`src/rtl/i2c_reg_arbiter_pkg.sv`:
```
// Shared types and defaults for the I2C / host register-file arbiter.
package i2c_pkg;

  localparam int unsigned I2C_ADDR_W = 8;
  localparam int unsigned I2C_DATA_W = 16;

  typedef enum logic [2:0] {
    S_IDLE       = 3'd0,
    S_I2C_WR     = 3'd1,
    S_FETCH      = 3'd2,
    S_FETCH_WAIT = 3'd3,
    S_HOST_ACC   = 3'd4,
    S_HOST_WAIT  = 3'd5
  } arb_state_e;

endpackage

```
`src/rtl/i2c_reg_arbiter_if.sv`:
```
// Bundles the I2C slave register bus, the host port and the register-file port.
interface i2c_reg_arbiter_if
  import i2c_pkg::*;
#(
  parameter int unsigned ADDR_WIDTH = I2C_ADDR_W,
  parameter int unsigned DATA_WIDTH = I2C_DATA_W
) ();

  logic                  i2c_we;
  logic [ADDR_WIDTH-1:0] i2c_addr;
  logic [DATA_WIDTH-1:0] i2c_wdata;
  logic                  i2c_busy;
  logic [DATA_WIDTH-1:0] i2c_rdata;

  logic                  host_req;
  logic                  host_we;
  logic [ADDR_WIDTH-1:0] host_addr;
  logic [DATA_WIDTH-1:0] host_wdata;
  logic                  host_ack;
  logic [DATA_WIDTH-1:0] host_rdata;

  logic                  rf_en;
  logic                  rf_we;
  logic [ADDR_WIDTH-1:0] rf_addr;
  logic [DATA_WIDTH-1:0] rf_wdata;
  logic [DATA_WIDTH-1:0] rf_rdata;

  logic                  wr_overflow;

  // Arbiter side
  modport slave (
    input  i2c_we, i2c_addr, i2c_wdata, i2c_busy,
    output i2c_rdata,
    input  host_req, host_we, host_addr, host_wdata,
    output host_ack, host_rdata,
    output rf_en, rf_we, rf_addr, rf_wdata,
    input  rf_rdata,
    output wr_overflow
  );

  // Environment side: slave, host and register file
  modport master (
    output i2c_we, i2c_addr, i2c_wdata, i2c_busy,
    input  i2c_rdata,
    output host_req, host_we, host_addr, host_wdata,
    input  host_ack, host_rdata,
    input  rf_en, rf_we, rf_addr, rf_wdata,
    output rf_rdata,
    input  wr_overflow
  );

endinterface

```
`src/rtl/i2c_reg_arbiter.sv`:
```
// Arbitrates one single-port register file between the I2C slave and a host port.
// Register-file strobes are computed one cycle ahead so they are flops in the access cycle.
module i2c_reg_arbiter
  import i2c_pkg::*;
#(
  parameter int unsigned ADDR_WIDTH   = I2C_ADDR_W,
  parameter int unsigned DATA_WIDTH   = I2C_DATA_W,
  parameter bit          HOST_LOCKOUT = 1'b1
) (
  input  logic               clk,
  input  logic               reset,
  i2c_reg_arbiter_if.slave   bus
);

  arb_state_e            state_q, state_d;
  logic                  pend_wr_q, pend_wr_d;
  logic [ADDR_WIDTH-1:0] wr_addr_q, wr_addr_d;
  logic [DATA_WIDTH-1:0] wr_data_q, wr_data_d;
  logic                  wr_overflow_q, wr_overflow_d;
  logic [ADDR_WIDTH-1:0] fetch_addr_q, fetch_addr_d;
  logic                  refetch_q, refetch_d;
  logic                  busy_q, busy_d;
  logic [DATA_WIDTH-1:0] i2c_rdata_q, i2c_rdata_d;
  logic                  rf_en_q, rf_en_d;
  logic                  rf_we_q, rf_we_d;
  logic [ADDR_WIDTH-1:0] rf_addr_q, rf_addr_d;
  logic [DATA_WIDTH-1:0] rf_wdata_q, rf_wdata_d;
  logic                  host_ack_q, host_ack_d;

  logic addr_moved;
  logic wr_hit;
  logic busy_rise;
  logic host_ok;

  // Events that make the cached i2c_rdata stale
  always_comb begin
    addr_moved = (bus.i2c_addr != fetch_addr_q);
    wr_hit     = rf_en_q && rf_we_q && (rf_addr_q == fetch_addr_q);
    busy_rise  = bus.i2c_busy && !busy_q;
    host_ok    = (HOST_LOCKOUT == 1'b0) || !bus.i2c_busy;
  end

  always_comb begin
    state_d       = state_q;
    pend_wr_d     = pend_wr_q;
    wr_addr_d     = wr_addr_q;
    wr_data_d     = wr_data_q;
    wr_overflow_d = wr_overflow_q;
    fetch_addr_d  = fetch_addr_q;
    refetch_d     = refetch_q || addr_moved || wr_hit || busy_rise;
    busy_d        = bus.i2c_busy;
    i2c_rdata_d   = i2c_rdata_q;
    rf_en_d       = 1'b0;
    rf_we_d       = 1'b0;
    rf_addr_d     = '0;
    rf_wdata_d    = '0;
    host_ack_d    = 1'b0;

    // A pending write retires in the I2C_WR cycle; a strobe then is a fresh write, not a lost one
    if (state_q == S_I2C_WR) pend_wr_d = 1'b0;
    if (bus.i2c_we) begin
      pend_wr_d = 1'b1;
      wr_addr_d = bus.i2c_addr;
      wr_data_d = bus.i2c_wdata;
      if (pend_wr_q && (state_q != S_I2C_WR)) wr_overflow_d = 1'b1;
    end

    unique case (state_q)
      S_IDLE: begin
        if (pend_wr_q || bus.i2c_we) begin
          state_d    = S_I2C_WR;
          rf_en_d    = 1'b1;
          rf_we_d    = 1'b1;
          rf_addr_d  = wr_addr_d;
          rf_wdata_d = wr_data_d;
        end else if (refetch_q || addr_moved || busy_rise) begin
          state_d      = S_FETCH;
          rf_en_d      = 1'b1;
          rf_addr_d    = bus.i2c_addr;
          fetch_addr_d = bus.i2c_addr;
          refetch_d    = 1'b0;
        end else if (bus.host_req && host_ok) begin
          state_d    = S_HOST_ACC;
          rf_en_d    = 1'b1;
          rf_we_d    = bus.host_we;
          rf_addr_d  = bus.host_addr;
          rf_wdata_d = bus.host_wdata;
          host_ack_d = bus.host_we;
        end
      end
      S_I2C_WR:     state_d = S_IDLE;
      S_FETCH:      state_d = S_FETCH_WAIT;
      S_FETCH_WAIT: begin
        i2c_rdata_d = bus.rf_rdata;
        state_d     = S_IDLE;
      end
      S_HOST_ACC: begin
        if (rf_we_q) begin
          state_d = S_IDLE;
        end else begin
          state_d    = S_HOST_WAIT;
          host_ack_d = 1'b1;
        end
      end
      S_HOST_WAIT:  state_d = S_IDLE;
      default:      state_d = S_IDLE;
    endcase
  end

  always_ff @(posedge clk or posedge reset) begin
    if (reset) begin
      state_q       <= S_IDLE;
      pend_wr_q     <= 1'b0;
      wr_addr_q     <= '0;
      wr_data_q     <= '0;
      wr_overflow_q <= 1'b0;
      fetch_addr_q  <= '0;
      refetch_q     <= 1'b1;
      busy_q        <= 1'b0;
      i2c_rdata_q   <= '0;
      rf_en_q       <= 1'b0;
      rf_we_q       <= 1'b0;
      rf_addr_q     <= '0;
      rf_wdata_q    <= '0;
      host_ack_q    <= 1'b0;
    end else begin
      state_q       <= state_d;
      pend_wr_q     <= pend_wr_d;
      wr_addr_q     <= wr_addr_d;
      wr_data_q     <= wr_data_d;
      wr_overflow_q <= wr_overflow_d;
      fetch_addr_q  <= fetch_addr_d;
      refetch_q     <= refetch_d;
      busy_q        <= busy_d;
      i2c_rdata_q   <= i2c_rdata_d;
      rf_en_q       <= rf_en_d;
      rf_we_q       <= rf_we_d;
      rf_addr_q     <= rf_addr_d;
      rf_wdata_q    <= rf_wdata_d;
      host_ack_q    <= host_ack_d;
    end
  end

  assign bus.i2c_rdata   = i2c_rdata_q;
  assign bus.host_ack    = host_ack_q;
  // Host read data is the register file's output register, forwarded only in the ack cycle
  assign bus.host_rdata  = (state_q == S_HOST_WAIT) ? bus.rf_rdata : '0;
  assign bus.rf_en       = rf_en_q;
  assign bus.rf_we       = rf_we_q;
  assign bus.rf_addr     = rf_addr_q;
  assign bus.rf_wdata    = rf_wdata_q;
  assign bus.wr_overflow = wr_overflow_q;

endmodule

```
`src/flat_wrapper.sv`:
```
// flat-port wrapper written by rule: the top's interface ports become plain ports
module i2c_reg_arbiter_flat import i2c_pkg::*;
#(
  parameter int unsigned ADDR_WIDTH   = I2C_ADDR_W,
  parameter int unsigned DATA_WIDTH   = I2C_DATA_W,
  parameter bit          HOST_LOCKOUT = 1'b1
)
  (clk, reset, bus_i2c_we, bus_i2c_addr, bus_i2c_wdata, bus_i2c_busy, bus_i2c_rdata, bus_host_req, bus_host_we, bus_host_addr, bus_host_wdata, bus_host_ack, bus_host_rdata, bus_rf_en, bus_rf_we, bus_rf_addr, bus_rf_wdata, bus_rf_rdata, bus_wr_overflow);
  i2c_reg_arbiter_if #(.ADDR_WIDTH(ADDR_WIDTH), .DATA_WIDTH(DATA_WIDTH)) bus_i ();
  input  logic clk;
  input  logic reset;
  input wire logic [$bits(bus_i.i2c_we)-1:0] bus_i2c_we;
  input wire logic [$bits(bus_i.i2c_addr)-1:0] bus_i2c_addr;
  input wire logic [$bits(bus_i.i2c_wdata)-1:0] bus_i2c_wdata;
  input wire logic [$bits(bus_i.i2c_busy)-1:0] bus_i2c_busy;
  output wire logic [$bits(bus_i.i2c_rdata)-1:0] bus_i2c_rdata;
  input wire logic [$bits(bus_i.host_req)-1:0] bus_host_req;
  input wire logic [$bits(bus_i.host_we)-1:0] bus_host_we;
  input wire logic [$bits(bus_i.host_addr)-1:0] bus_host_addr;
  input wire logic [$bits(bus_i.host_wdata)-1:0] bus_host_wdata;
  output wire logic [$bits(bus_i.host_ack)-1:0] bus_host_ack;
  output wire logic [$bits(bus_i.host_rdata)-1:0] bus_host_rdata;
  output wire logic [$bits(bus_i.rf_en)-1:0] bus_rf_en;
  output wire logic [$bits(bus_i.rf_we)-1:0] bus_rf_we;
  output wire logic [$bits(bus_i.rf_addr)-1:0] bus_rf_addr;
  output wire logic [$bits(bus_i.rf_wdata)-1:0] bus_rf_wdata;
  input wire logic [$bits(bus_i.rf_rdata)-1:0] bus_rf_rdata;
  output wire logic [$bits(bus_i.wr_overflow)-1:0] bus_wr_overflow;
  assign bus_i.i2c_we = bus_i2c_we;
  assign bus_i.i2c_addr = bus_i2c_addr;
  assign bus_i.i2c_wdata = bus_i2c_wdata;
  assign bus_i.i2c_busy = bus_i2c_busy;
  assign bus_i2c_rdata = bus_i.i2c_rdata;
  assign bus_i.host_req = bus_host_req;
  assign bus_i.host_we = bus_host_we;
  assign bus_i.host_addr = bus_host_addr;
  assign bus_i.host_wdata = bus_host_wdata;
  assign bus_host_ack = bus_i.host_ack;
  assign bus_host_rdata = bus_i.host_rdata;
  assign bus_rf_en = bus_i.rf_en;
  assign bus_rf_we = bus_i.rf_we;
  assign bus_rf_addr = bus_i.rf_addr;
  assign bus_rf_wdata = bus_i.rf_wdata;
  assign bus_i.rf_rdata = bus_rf_rdata;
  assign bus_wr_overflow = bus_i.wr_overflow;
  i2c_reg_arbiter #(.ADDR_WIDTH(ADDR_WIDTH), .DATA_WIDTH(DATA_WIDTH), .HOST_LOCKOUT(HOST_LOCKOUT)) u_core (.clk(clk), .reset(reset), .bus(bus_i));
endmodule
```
`config.mk`:
```
export PLATFORM = asap7
export DESIGN_NAME = i2c_reg_arbiter_flat
export DESIGN_NICKNAME = d
export VERILOG_FILES = /design/src/rtl/i2c_reg_arbiter_pkg.sv /design/src/rtl/i2c_reg_arbiter_if.sv /design/src/rtl/i2c_reg_arbiter.sv /design/src/flat_wrapper.sv
export SDC_FILE = /design/constraint.sdc
export NUM_CORES = 1
export LEC_CHECK = 0
export BUFFER_PORTS_ARGS = -buffer_cell BUFx2_ASAP7_75t_R
export CAP_MARGIN = 0
export CORE_AREA = 1 1 13.3 13.5
export CORNER = BC
export DETAILED_ROUTE_END_ITERATION = 7
export DIE_AREA = 0 0 14.3 14.5
export GPL_TIMING_DRIVEN = 0
export HOLD_SLACK_MARGIN = 12.0
export PLACE_DENSITY = 0.64
export SYNTH_ARGS = -nofsm -noshare
export SYNTH_HDL_FRONTEND = slang
export SYNTH_SLANG_ARGS = --single-unit
export TNS_END_PERCENT = 30
```
`constraint.sdc`:
```
# times in ps, capacitances in fF
create_clock -name clk -period 510 [get_ports clk]
set_input_delay 102 -clock clk [delete_from_list [all_inputs] [get_ports clk]]
set_output_delay 102 -clock clk [all_outputs]
set_load 2 [all_outputs]
```
After elaboration in Yosys (flattened, before gate mapping)
Index checks and enable logic that the tools add are counted.
- register bits after elaboration: 82
- bits of input ports: 70
- output and inout bits: 60
- logic and storage cells: 72
- eq/ne operators: 9
- muxes and demuxes: 32
- bitwise gates (word level): 1
- reduce and logical (&&, ||, !) cells: 16
- operators with widths (operator ; number):
    two-way mux 16 bit ; 6
    two-way mux 8 bit ; 5
    two-way mux 1 bit ; 15
    two-way mux 3 bit ; 4
    case mux 3 bit (3 select lines) ; 1
    equality test 8 bit ; 1
    != test 8 bit ; 1
    equality test 3 x 2 -> 1 bit, second input constant ; 2
    equality test 3 bit, second input constant ; 2
    logical AND 1 bit ; 5
    logical OR 1 bit ; 5
    != test 4 x 1 -> 1 bit, second input constant ; 1
    equality test 3 x 1 -> 1 bit, second input constant ; 1
    logical NOT 3 bit ; 1
    != test 3 x 1 -> 1 bit, second input constant ; 1
    AND reduction 3 bit ; 1
    logical NOT 1 bit ; 2
    case mux 1 bit (2 select lines) ; 1
    AND reduction 2 bit ; 1
    nonzero test 2 bit ; 1
    NOT 1 bit ; 1

Logic depth before layout (Yosys ltp)
Gate-level depths: netlist of run 1.
- depth after elaboration: 7
- gate-level depth with buffers: 7

Worst setup path after synthesis of run 1
OpenSTA, ideal clock, no wires.
- kind: input to register
- start: in bus_i2c_we
- end: reg u_core.rf_wdata_q[10] (netlist: u_core.bus.rf_wdata[10])
- library setup time: 14.7 ps
- data arrival time: 224.1 ps
- data required time: 495.3 ps
- path slack: 271.3 ps
- stages: 6
- path buffers: 1
- cells stage by stage: INVx2 AND2x2 AND3x1 BUFx2 AND4x1 OA21x2
- word-level cells in the longest chain between the ends: 3
- elaborated cells on any way between the ends: 4
- those cells by class: mux (3); reduce/logical (1)
- ends and longest elaborated chain (element ; line ; source):
    from (decl) ; flat_wrapper.sv:12 ; input wire logic [$bits(bus_i.i2c_we)-1:0] bus_i2c_we;
    two-way mux 16 bit / logical OR 1 bit (equally long branches) ; i2c_reg_arbiter.sv:61, i2c_reg_arbiter.sv:70 ;
    two-way mux 16 bit (*) ; i2c_reg_arbiter.sv:70 ; if (pend_wr_q || bus.i2c_we) begin
    two-way mux 16 bit (*) ; i2c_reg_arbiter.sv:68 ; unique case (state_q)
    named net u_core.rf_wdata_d[10] ; i2c_reg_arbiter.sv:27 ; logic [DATA_WIDTH-1:0] rf_wdata_q, rf_wdata_d;
    to (signal assigned) ; i2c_reg_arbiter.sv:139 ; rf_wdata_q <= rf_wdata_d;
    to (decl) ; i2c_reg_arbiter.sv:27 ;
Mark *: on every way through the listed nets, which the timed path passes. The rest lies on a longest branch.
A chain may end at the register's enable or synchronous reset.

Worst setup path after layout of run 1
- start: reg u_core.state_q[2]
- end: out bus_host_rdata[7]
- word-level cells in the longest chain between the ends: 2
- ends and longest elaborated chain (element ; line ; source):
    from (decl) ; i2c_reg_arbiter.sv:15 ; arb_state_e state_q, state_d;
    from (signal assigned) ; i2c_reg_arbiter.sv:127 ; state_q <= state_d;
    equality test 3 bit ; i2c_reg_arbiter.sv:147 ; assign bus.host_rdata = (state_q == S_HOST_WAIT) ? bus.rf_rdata : '0;
    two-way mux 16 bit ; i2c_reg_arbiter.sv:147 ;
    to (decl) ; flat_wrapper.sv:22 ; output wire logic [$bits(bus_i.host_rdata)-1:0] bus_host_rdata;
Every way passes these cells.

==> impl_metrics.json, run 1 <==
{
  "status": "completed",
  "grt_pass1_wl_um": 2098,
  "path_max_fanout": 10,
  "fin_hold_ws_ps": 44.05,
  "n_fill_cell": 817,
  "powerDensity_nw_per_um2": 12600,
  "postCtsSetupBuffers": 0,
  "critPathKind": "reg2out",
  "worstPathArrival_ps": 209,
  "num_rows": 46,
  "worstPathRequired_ps": 408,
  "die_y_um": 14.50,
  "initial_core_util_pct": 38.52,
  "cts_sinks": 82,
  "netlist_instances": 382,
  "post-route-period-util_pct": 60.90,
  "vias_per_cell": 6.054,
  "drive_gt1_share_pct": 42.46,
  "dpl_worst_slack_ps": 241.6,
  "finalHoldViolCount": 0,
  "post_drt_wl_per_cell_um": 1.870,
  "finalPower_mw": 0.9674,
  "yosys_warnings": 1,
  "fin_area_um2": 76.76,
  "track_usage_pct": 8.008,
  "hold_path.class": "reg2reg",
  "n_antenna_cell": 0,
  "fmax_mhz": 3220,
  "gp_congestion": 0.5479,
  "cap_violations": 0,
  "end_kind": "output pin",
  "dr.pass1.iters": 4,
  "cts_hold_buf": 0,
  "die_area_um2": 207.4,
  "hpwl_um": 1013,
  "cellLeakagePower_nw": 37.44,
  "setup-tns-final_ps": 0,
  "skew_ps": 2.608,
  "core_area_um2": 152.2,
  "dp_cells": 686,
  "grt_pass1_vias": 4281,
  "worst_slew_pin_slew_ps": 84.00,
  "yosysTopAreaCellShare_pct": 53.01,
  "drtIter0Drc": 87,
  "fin_ws_ps": 199.4,
  "final_cells": 702,
  "cts_max_level": 3,
  "place_area_um2": 74.93,
  "start_kind": "flop",
  "clkTransAtPathRegs_ps": 18,
  "wl_um": 1313,
  "layout_common_cells": "BUFx2 (144), DFFASRHQNx1 (82), TIEHIx1 (82)",
  "relSlewSlack_pct": 73.75,
  "grt_remaining_overflow": 0,
  "netlist_area_um2": 58.64,
  "grt_setup_unrepaired": "false",
  "fin_nets": 675,
  "cts_buffers": 9,
  "area_growth_pct": 30.90,
  "cts-root-buf": "BUFx4",
  "cts_resized": 0,
  "setup-violations-final": 0,
  "synth.yosys.seq_area_share_pct": 53.01,
  "slew_viol_final": 0,
  "cts_tree": "built",
  "synth_area_leader_cell": "DFFASRHQNx1",
  "ys_ff_latch": 82,
  "fin_util_pct": 50.42,
  "synth.distinct_cells": 32,
  "grt_max_degree": 32,
  "antenna_left": 0,
  "avgSynthCellArea_um2": 0.1535,
  "vias": 4250,
  "io_pins": 130,
  "peakVddDrop_v": 0.002803,
  "numPortBuffers": 129,
  "clk_path_buf_depth": 2,
  "post-route-drc-count": 0,
  "final_common_cell": "BUFx2",
  "fp.dieW_um": 14.30,
  "clock_latency_ps": 47,
  "fin_crit_ps": 310.6,
  "synth.area.top_cells": "DFFASRHQNx1 (53%), OA21x2 (6.6%), AND2x2 (5.1%), NOR2x1 (4.5%), AO21x1 (4.0%)"
}
## path summary, 6_finish.rpt
kind | from | endpoint | slack [ps] | cells after the start
max in group asynchronous | reset | u_core.refetch_q$_DFF_PP1_ | 349 | 4
worst max-delay path | u_core.state_q[2]$_DFFE_PP0P_ | bus_host_rdata[7] | 199 | 5
worst min register to register | u_core.fetch_addr_q[6]$_DFFE_PP0P_ | u_core.fetch_addr_q[6]$_DFFE_PP0P_ | 44 | 1
worst max register to register | u_core.fetch_addr_q[0]$_DFFE_PP0P_ | u_core.refetch_q$_DFF_PP1_ | 306 | 7
min in group asynchronous | reset | u_core.bus.rf_wdata[2]$_DFF_PP0_ | 70 | 2
worst min-delay path | u_core.fetch_addr_q[6]$_DFFE_PP0P_ | u_core.fetch_addr_q[6]$_DFFE_PP0P_ | 44 | 1
## kinds of logic (layout without fill, tap and decap cells)
family	count (synthesis)	in the layout	synth area share (%)
other cells	1	82	0.07459
buf+inv	71	218	6.813
compound gates	89	89	16.14
xor+xnor	16	16	4.475
flops	82	82	53.01
simple gates	123	123	19.49
## worst max-delay path, stage by stage (launching register included)
cell and delay [ps]:
DFFASRHQNx1 50, INVx1 15, AND3x1 33, BUFx2 28
AND2x2 18, BUFx2 15
## area by class of cell
cell class                 count  area [um2]  area share [%]
tie                           82       3.587           4.672
tap                           92       2.683           3.495
clock buffer                  15       1.764           2.298
multi-input combinational    228       23.52           30.64
sequential                    82       31.08           40.49
buffer                        19       1.706           2.222
inverter                      52       2.304           3.001
clock inverter                 1     0.07290         0.09497
timing repair buffer         131       10.05           13.09
## state kept, by name, indices dropped and copies added (netlist names)
signal,flops
u_core.fetch_addr_q,8
u_core.busy_q,1
u_core.bus.rf_addr,8
u_core.bus.i2c_rdata,16
u_core.bus.rf_we,1
u_core.bus.rf_wdata,16
u_core.pend_wr_q,1
u_core.bus.wr_overflow,1
u_core.wr_addr_q,8
u_core.refetch_q,1
u_core.state_q,3
u_core.bus.host_ack,1
u_core.wr_data_q,16
u_core.bus.rf_en,1
## per-layer routing
layer	vias up	share of wire [%]	wire length (um)	global-route usage, %
M6	0	0	0	0
M5	0	5.7	75	3.751
M1	1622	-	-	-
M4	74	9.4	123	2.490
M2	2267	38	495	17.45
M3	287	47	618	15.69
M7	-	0	0	0
## cell usage after synthesis
master and count:
AOI22x1 7, BUFx12f 1, OR2x2 2, OA21x2 38, AND4x2 1, AND2x2 34
AND3x4 1, NOR2x1 30, OR3x1 4, BUFx3 4, BUFx6f 1, AO221x1 8
AO21x1 27, DFFASRHQNx1 82, TIEHIx1 1, AND3x1 6, INVx2 1, NOR3x1 1
INVx1 51, XOR2x1 4, AO21x2 1, AND4x1 18, XOR2x2 10, XNOR2x2 2
NAND2x2 1, OR4x1 1, NOR2x2 1, AO32x1 8, OR5x1 1, NAND2x1 21
AND5x1 1, BUFx2 13
## report_power, final
group | leakage [nW] | switching, mW | internal (mW) | total, mW
Clock | 1.43 | 0.0790 | 0.0831 | 0.162
Combinational | 26.5 | 0.191 | 0.229 | 0.420
Sequential | 9.49 | 0.0590 | 0.326 | 0.385
Note: power is estimated with default switching activity, not from simulation.
==> run 2: changes to the inputs <==
- PLACE_DENSITY: 0.64 -> 0.66
- clock period: 510 -> 250 ps (I/O delays scaled with it)
==> run 2 against run 1 <==
Total power rose by 100%. Cell area grew 0.51%. Die area is the same. Final cell count up 1.6%. Clock power is 99% higher. Highest routed layer unchanged.
==> impl_metrics.json, run 2 (synthesis gave the netlist of run 1 again) <==
{
  "n_antenna_cell": 0,
  "vias": 4313,
  "cts_max_level": 3,
  "drive_gt1_share_pct": 43.64,
  "clk_path_buf_depth": 2,
  "p_clk_share_pct": 16.4,
  "cts-root-buf": "BUFx4",
  "dpl_worst_slack_ps": 33.20,
  "finalHoldViolCount": 0,
  "relSlewSlack_pct": 13.67,
  "num_rows": 46,
  "slew_viol_final": 0,
  "die_y_um": 14.50,
  "critPathKind": "reg2out",
  "cp_top_family": "flip-flops",
  "n_fill_cell": 790,
  "multi_input_comb_area_um2": 23.63,
  "worstPathRequired_ps": 200,
  "crit_end": "bus_host_rdata[15]",
  "final_common_cell": "BUFx2",
  "drtIter0Drc": 120,
  "cap_violations": 0,
  "die_area_um2": 207.4,
  "hpwl_um": 981.3,
  "fin_ws_ps": 16.45,
  "grt_remaining_overflow": 0,
  "status": "completed",
  "path_max_fanout": 16,
  "post-route-drc-count": 0,
  "end_kind": "output pin",
  "grt_pass1_wl_um": 2033,
  "comb_power_share_pct": 43.7,
  "grt_pass1_vias": 4164,
  "cts_tree": "built",
  "start_kind": "flop",
  "power.share.switching_pct": 34.23,
  "cts_buffers": 9,
  "worstPathArrival_ps": 184,
  "hold_path.class": "in2reg",
  "wl_um": 1305,
  "cp-startpoint": "u_core.state_q[2]$_DFFE_PP0P_",
  "initial_core_util_pct": 38.52,
  "layout_common_cells": "BUFx2 (158), DFFASRHQNx1 (82), TIEHIx1 (82)",
  "postCtsSetupBuffers": 0,
  "rr_endpoint": "u_core.refetch_q$_DFF_PP1_",
  "cp_slowest_cell": "DFFASRHQNx1",
  "seqCellArea_um2": 31.08,
  "grt_setup_unrepaired": "false",
  "area_growth_pct": 31.58,
  "fp.dieW_um": 14.30,
  "r2r_slack_ps": 47,
  "worst_slew_pin_slew_ps": 276.2,
  "cp_num_buf_inv": 2,
  "p_int_mw": 1.295,
  "core_area_um2": 152.2,
  "path_cells": "INVx1 > AND3x4 > AND2x2 > BUFx2",
  "gp_congestion": 0.5523,
  "cp_slowest_stage_delay_ps": 51,
  "setup-tns-final_ps": 0,
  "holdPathStages": 2,
  "p_seq_share_pct": 39.9,
  "post_drt_wl_per_cell_um": 1.830,
  "vias_per_cell": 6.049,
  "grt_max_degree": 83,
  "io_pins": 130,
  "critical_path_depth": 4,
  "dr.pass1.iters": 3,
  "skew_ps": 3.127,
  "fmax_mhz": 4282,
  "powerDensity_nw_per_um2": 25520,
  "numPortBuffers": 129,
  "peakVddDrop_v": 0.004999,
  "clkTransAtPathRegs_ps": 18,
  "r2r-start": "u_core.fetch_addr_q[3]$_DFFE_PP0P_",
  "post-route-period-util_pct": 93.42,
  "cts_sinks": 82,
  "setup-violations-final": 0,
  "cellLeakagePower_nw": 37.42,
  "track_usage_pct": 7.768,
  "fin_crit_ps": 233.5,
  "clock_latency_ps": 48,
  "fin_nets": 687,
  "reg2regPathDepth": 7,
  "antenna_left": 0,
  "power_switching_mw": 0.6740
}
[run 2: changes by cell type in the layout (fill, tap and decap cells not counted)]
cell	previous run	this run
AND3x1	6	5
AND3x4	1	2
BUFx12	0	1
BUFx16f	2	0
BUFx2	144	158
BUFx8	4	2
INVx3	1	0
INVx4	0	1
[run 2: cell type report]
| cell class | instances | area share, % |
|---|---|---|
| clock buffer | 14 | 2.135 |
| sequential | 82 | 40.29 |
| multi-input combinational | 228 | 30.63 |
| inverter | 52 | 2.986 |
| tie | 82 | 4.649 |
| buffer | 18 | 2.116 |
| tap | 92 | 3.477 |
| timing repair buffer | 144 | 13.61 |
| clock inverter | 1 | 0.1134 |
[run 2: power groups by stage]
stage          Sequential (mW)  Combinational, mW  Clock, mW
6_report                 0.786              0.860      0.323
5_1_grt                  0.797              0.901      0.344
4_1_cts                  0.787              0.860      0.328
3_5_place_dp             0.800              0.856          0
3_3_place_gp             0.798              0.850          0
2_1_floorplan            0.784              0.645          0
[run 2: worst register-to-register path: stages, from the launching register on]
cell,delay (ps)
DFFASRHQNx1,54
XOR2x1,20
AND4x1,26
AND3x4,23
BUFx12f,16
AO21x1,17
BUFx6f,18
OA21x2,18
[run 2: timing repair]
action / in CTS / in global routing
endpoints found under the setup margin: 10 / 14
gates cloned: 0 / 0
hold endpoints to repair: 1 / 14
resized for setup: 1 / 1
hold buffers: 1 / 14
[run 2: per-layer routing]
| layer | track usage, % | routed length (um) |
|---|---|---|
| M2 | 17.65 | 523 |
| M5 | 3.811 | 78 |
| M7 | 0 | 0 |
| M3 | 14.62 | 594 |
| M6 | 0 | 0 |
| M4 | 2.245 | 109 |
[run 2: through the flow]
step | power, mW | instance area (um2) | cells | utilization [%] | hold WS, ps
3_3_place_gp | 1.648 | 74.29 | 684 | 48.79 | 42.89
6_report | 1.969 | 77.16 | 713 | 50.68 | 15.60
2_1_floorplan | 1.429 | 62.20 | 463 | - | 40.03
3_5_place_dp | 1.657 | 74.29 | 684 | 48.79 | 44.01
5_1_grt | 2.041 | 77.16 | 713 | 50.68 | 12.07
4_1_cts | 1.976 | 76.03 | 699 | 49.94 | 12.92
[run 2: worst min path at each step]
stage	slack (ps)	endpoint	start
2_1_floorplan	40	u_core.busy_q$_DFF_PP0_	bus_i2c_busy
3_3_place_gp	43	u_core.fetch_addr_q[6]$_DFFE_PP0P_	u_core.fetch_addr_q[6]$_DFFE_PP0P_
3_5_place_dp	44	u_core.fetch_addr_q[6]$_DFFE_PP0P_	u_core.fetch_addr_q[6]$_DFFE_PP0P_
4_1_cts	13	u_core.wr_data_q[9]$_DFF_PP0_	bus_i2c_wdata[9]
5_1_grt	12	u_core.wr_data_q[15]$_DFF_PP0_	bus_i2c_wdata[15]
6_report	16	u_core.wr_data_q[11]$_DFF_PP0_	bus_i2c_wdata[11]
==> run 3: changes to the inputs <==
- CORE_AREA: 1 1 13.3 13.5 -> 1 1 12.2 12.4
- DIE_AREA: 0 0 14.3 14.5 -> 0 0 13.2 13.4
- PLACE_DENSITY: 0.66 -> 0.77
- RECOVER_POWER: default -> 25
==> run 3 against run 2 <==
Clock power barely moved. Sequential share of layout area rose by 0.35 points. Critical path depth did not move. Clock skew barely moved. Maximum frequency rose by 0.14%. Sequential power barely moved. Die area fell by 15%. Flip-flop and latch count did not move. Total power rose by 0.19%. Largest power group unchanged.
==> impl_metrics.json, run 3 (synthesis gave the netlist of run 1 again) <==
{
  "fp.dieW_um": 13.20,
  "track_usage_pct": 8.888,
  "clk_path_buf_depth": 2,
  "clock_latency_ps": 48,
  "cts_buffers": 9,
  "post-route-drc-count": 0,
  "min_from": "bus_i2c_wdata[2]",
  "n_fill_cell": 647,
  "fmax_mhz": 4288,
  "cap_violations": 0,
  "powerDensity_nw_per_um2": 25790,
  "die_area_um2": 176.9,
  "cts-root-buf": "BUFx4",
  "start_kind": "flop",
  "grt_pass1_vias": 4324,
  "fin_hold_ws_ps": 14.54,
  "dr.pass1.iters": 3,
  "cp_num_buf_inv": 2,
  "r2r-start": "u_core.fetch_addr_q[3]$_DFFE_PP0P_",
  "grt_setup_unrepaired": "false",
  "antenna_left": 0,
  "fin_crit_ps": 233.2,
  "worstPathArrival_ps": 183,
  "grt_max_degree": 83,
  "cellLeakagePower_nw": 37.27,
  "cp_slowest_cell": "DFFASRHQNx1",
  "vias": 4366,
  "cts_sinks": 82,
  "worstPathRequired_ps": 200,
  "p_seq_share_pct": 39.7,
  "cts_tree": "built",
  "p_int_mw": 1.292,
  "post-route-period-util_pct": 93.29,
  "peakVddDrop_v": 0.01414,
  "cts_max_level": 3,
  "initial_core_util_pct": 47.62,
  "area_growth_pct": 30.46,
  "fin_nets": 683,
  "post_drt_wl_per_cell_um": 1.820,
  "grt_remaining_overflow": 0,
  "die_y_um": 13.40,
  "drtIter0Drc": 86,
  "relSlewSlack_pct": 8.157,
  "vias_per_cell": 6.237,
  "grt_pass1_wl_um": 2030,
  "skew_ps": 3.080,
  "cp_slowest_stage_delay_ps": 44,
  "wl_um": 1274,
  "cp_top_family": "simple AND/OR/NAND/NOR gates",
  "num_rows": 41,
  "io_pins": 130,
  "hold_path.class": "in2reg",
  "layout_common_cells": "BUFx2 (155), DFFASRHQNx1 (82), TIEHIx1 (82)",
  "final_common_cell": "BUFx2",
  "power_switching_mw": 0.6803,
  "p_clk_share_pct": 16.5,
  "path_cells": "INVx1 > AND3x2 > AND2x2 > BUFx2",
  "clkTransAtPathRegs_ps": 19,
  "dp_cells": 674,
  "slew_viol_final": 0,
  "setup-tns-final_ps": 0,
  "n_antenna_cell": 0,
  "end_kind": "output pin",
  "finalHoldViolCount": 0,
  "critPathKind": "reg2out",
  "drive_gt1_share_pct": 43.37,
  "setup-violations-final": 0,
  "comb_power_share_pct": 43.7,
  "numPortBuffers": 129,
  "worst_slew_pin_slew_ps": 293.9,
  "path_max_fanout": 16,
  "gp_congestion": 0.5493,
  "status": "completed",
  "core_area_um2": 123.1,
  "hpwl_um": 973.5,
  "final_cells": 700,
  "cp-startpoint": "u_core.state_q[2]$_DFFE_PP0P_",
  "power.share.switching_pct": 34.49
}
run 3: cell types whose count changed in the layout (fill, tap and decap cells not counted), sizes merged:
cell,delta
BUF,-5
INV,+2
run 3: per-stage QoR:
step / power [mW] / util, % / area, um2 / worst slack, ps
6_report: 1.973 / 62.12 / 76.50 / 16.78
3_5_place_dp: 1.656 / 60.09 / 73.99 / 33.09
5_1_grt: 2.040 / 62.12 / 76.50 / 6.568
4_1_cts: 1.980 / 61.75 / 76.03 / 2.605
3_3_place_gp: 1.642 / 60.09 / 73.99 / 35.05
2_1_floorplan: 1.429 / - / 62.20 / 59.03
run 3: cell type report:
cell class                      count  area [um2]  area share, %
Buffer                             18       1.589          2.077
Clock buffer                       13       1.531          2.001
Clock inverter                      3      0.2479         0.3240
Inverter                           52       2.304          3.011
Multi-Input combinational cell    228       23.53          30.76
Sequential cell                    82       31.08          40.63
Tap cell                           82       2.391          3.126
Tie cell                           82       3.587          4.688
Timing Repair Buffer              140       10.24          13.38
run 3: repair_timing:
action / CTS / global route
hold buffers: 1 / 8
resized for setup: 1 / 0
setup endpoints to repair: 10 / 10
hold endpoints to repair: 1 / 8
setup buffers: 2 / 0
run 3: worst paths after layout:
path,depth (start not counted),endpoint,slack (ps)
max,4,bus_host_rdata[2],17
min,2,u_core.wr_data_q[2]$_DFF_PP0_,15
max reg2reg,7,u_core.refetch_q$_DFF_PP1_,44
min reg2reg,2,u_core.wr_addr_q[6]$_DFF_PP0_,44
max in group asynchronous,2,u_core.refetch_q$_DFF_PP1_,78
min in group asynchronous,2,u_core.wr_data_q[11]$_DFF_PP0_,53
run 3: power by group through the flow:
stage / clock [mW] / combinational, mW / sequential (mW)
after floorplan: 0 / 0.645 / 0.784
after global placement: 0 / 0.847 / 0.795
after detailed placement: 0 / 0.856 / 0.800
after CTS: 0.329 / 0.866 / 0.785
after global routing: 0.344 / 0.903 / 0.793
final: 0.326 / 0.863 / 0.784
run 3: layer usage:
metal / wire length [um] / share of wire (%) / track usage (%)
M5: 82 / 6.4 / 4.522
M6: 0 / 0 / 0
M7: 0 / 0 / 0
M2: 434 / 34 / 18.52
M3: 628 / 49 / 18.07
M4: 130 / 10 / 2.717
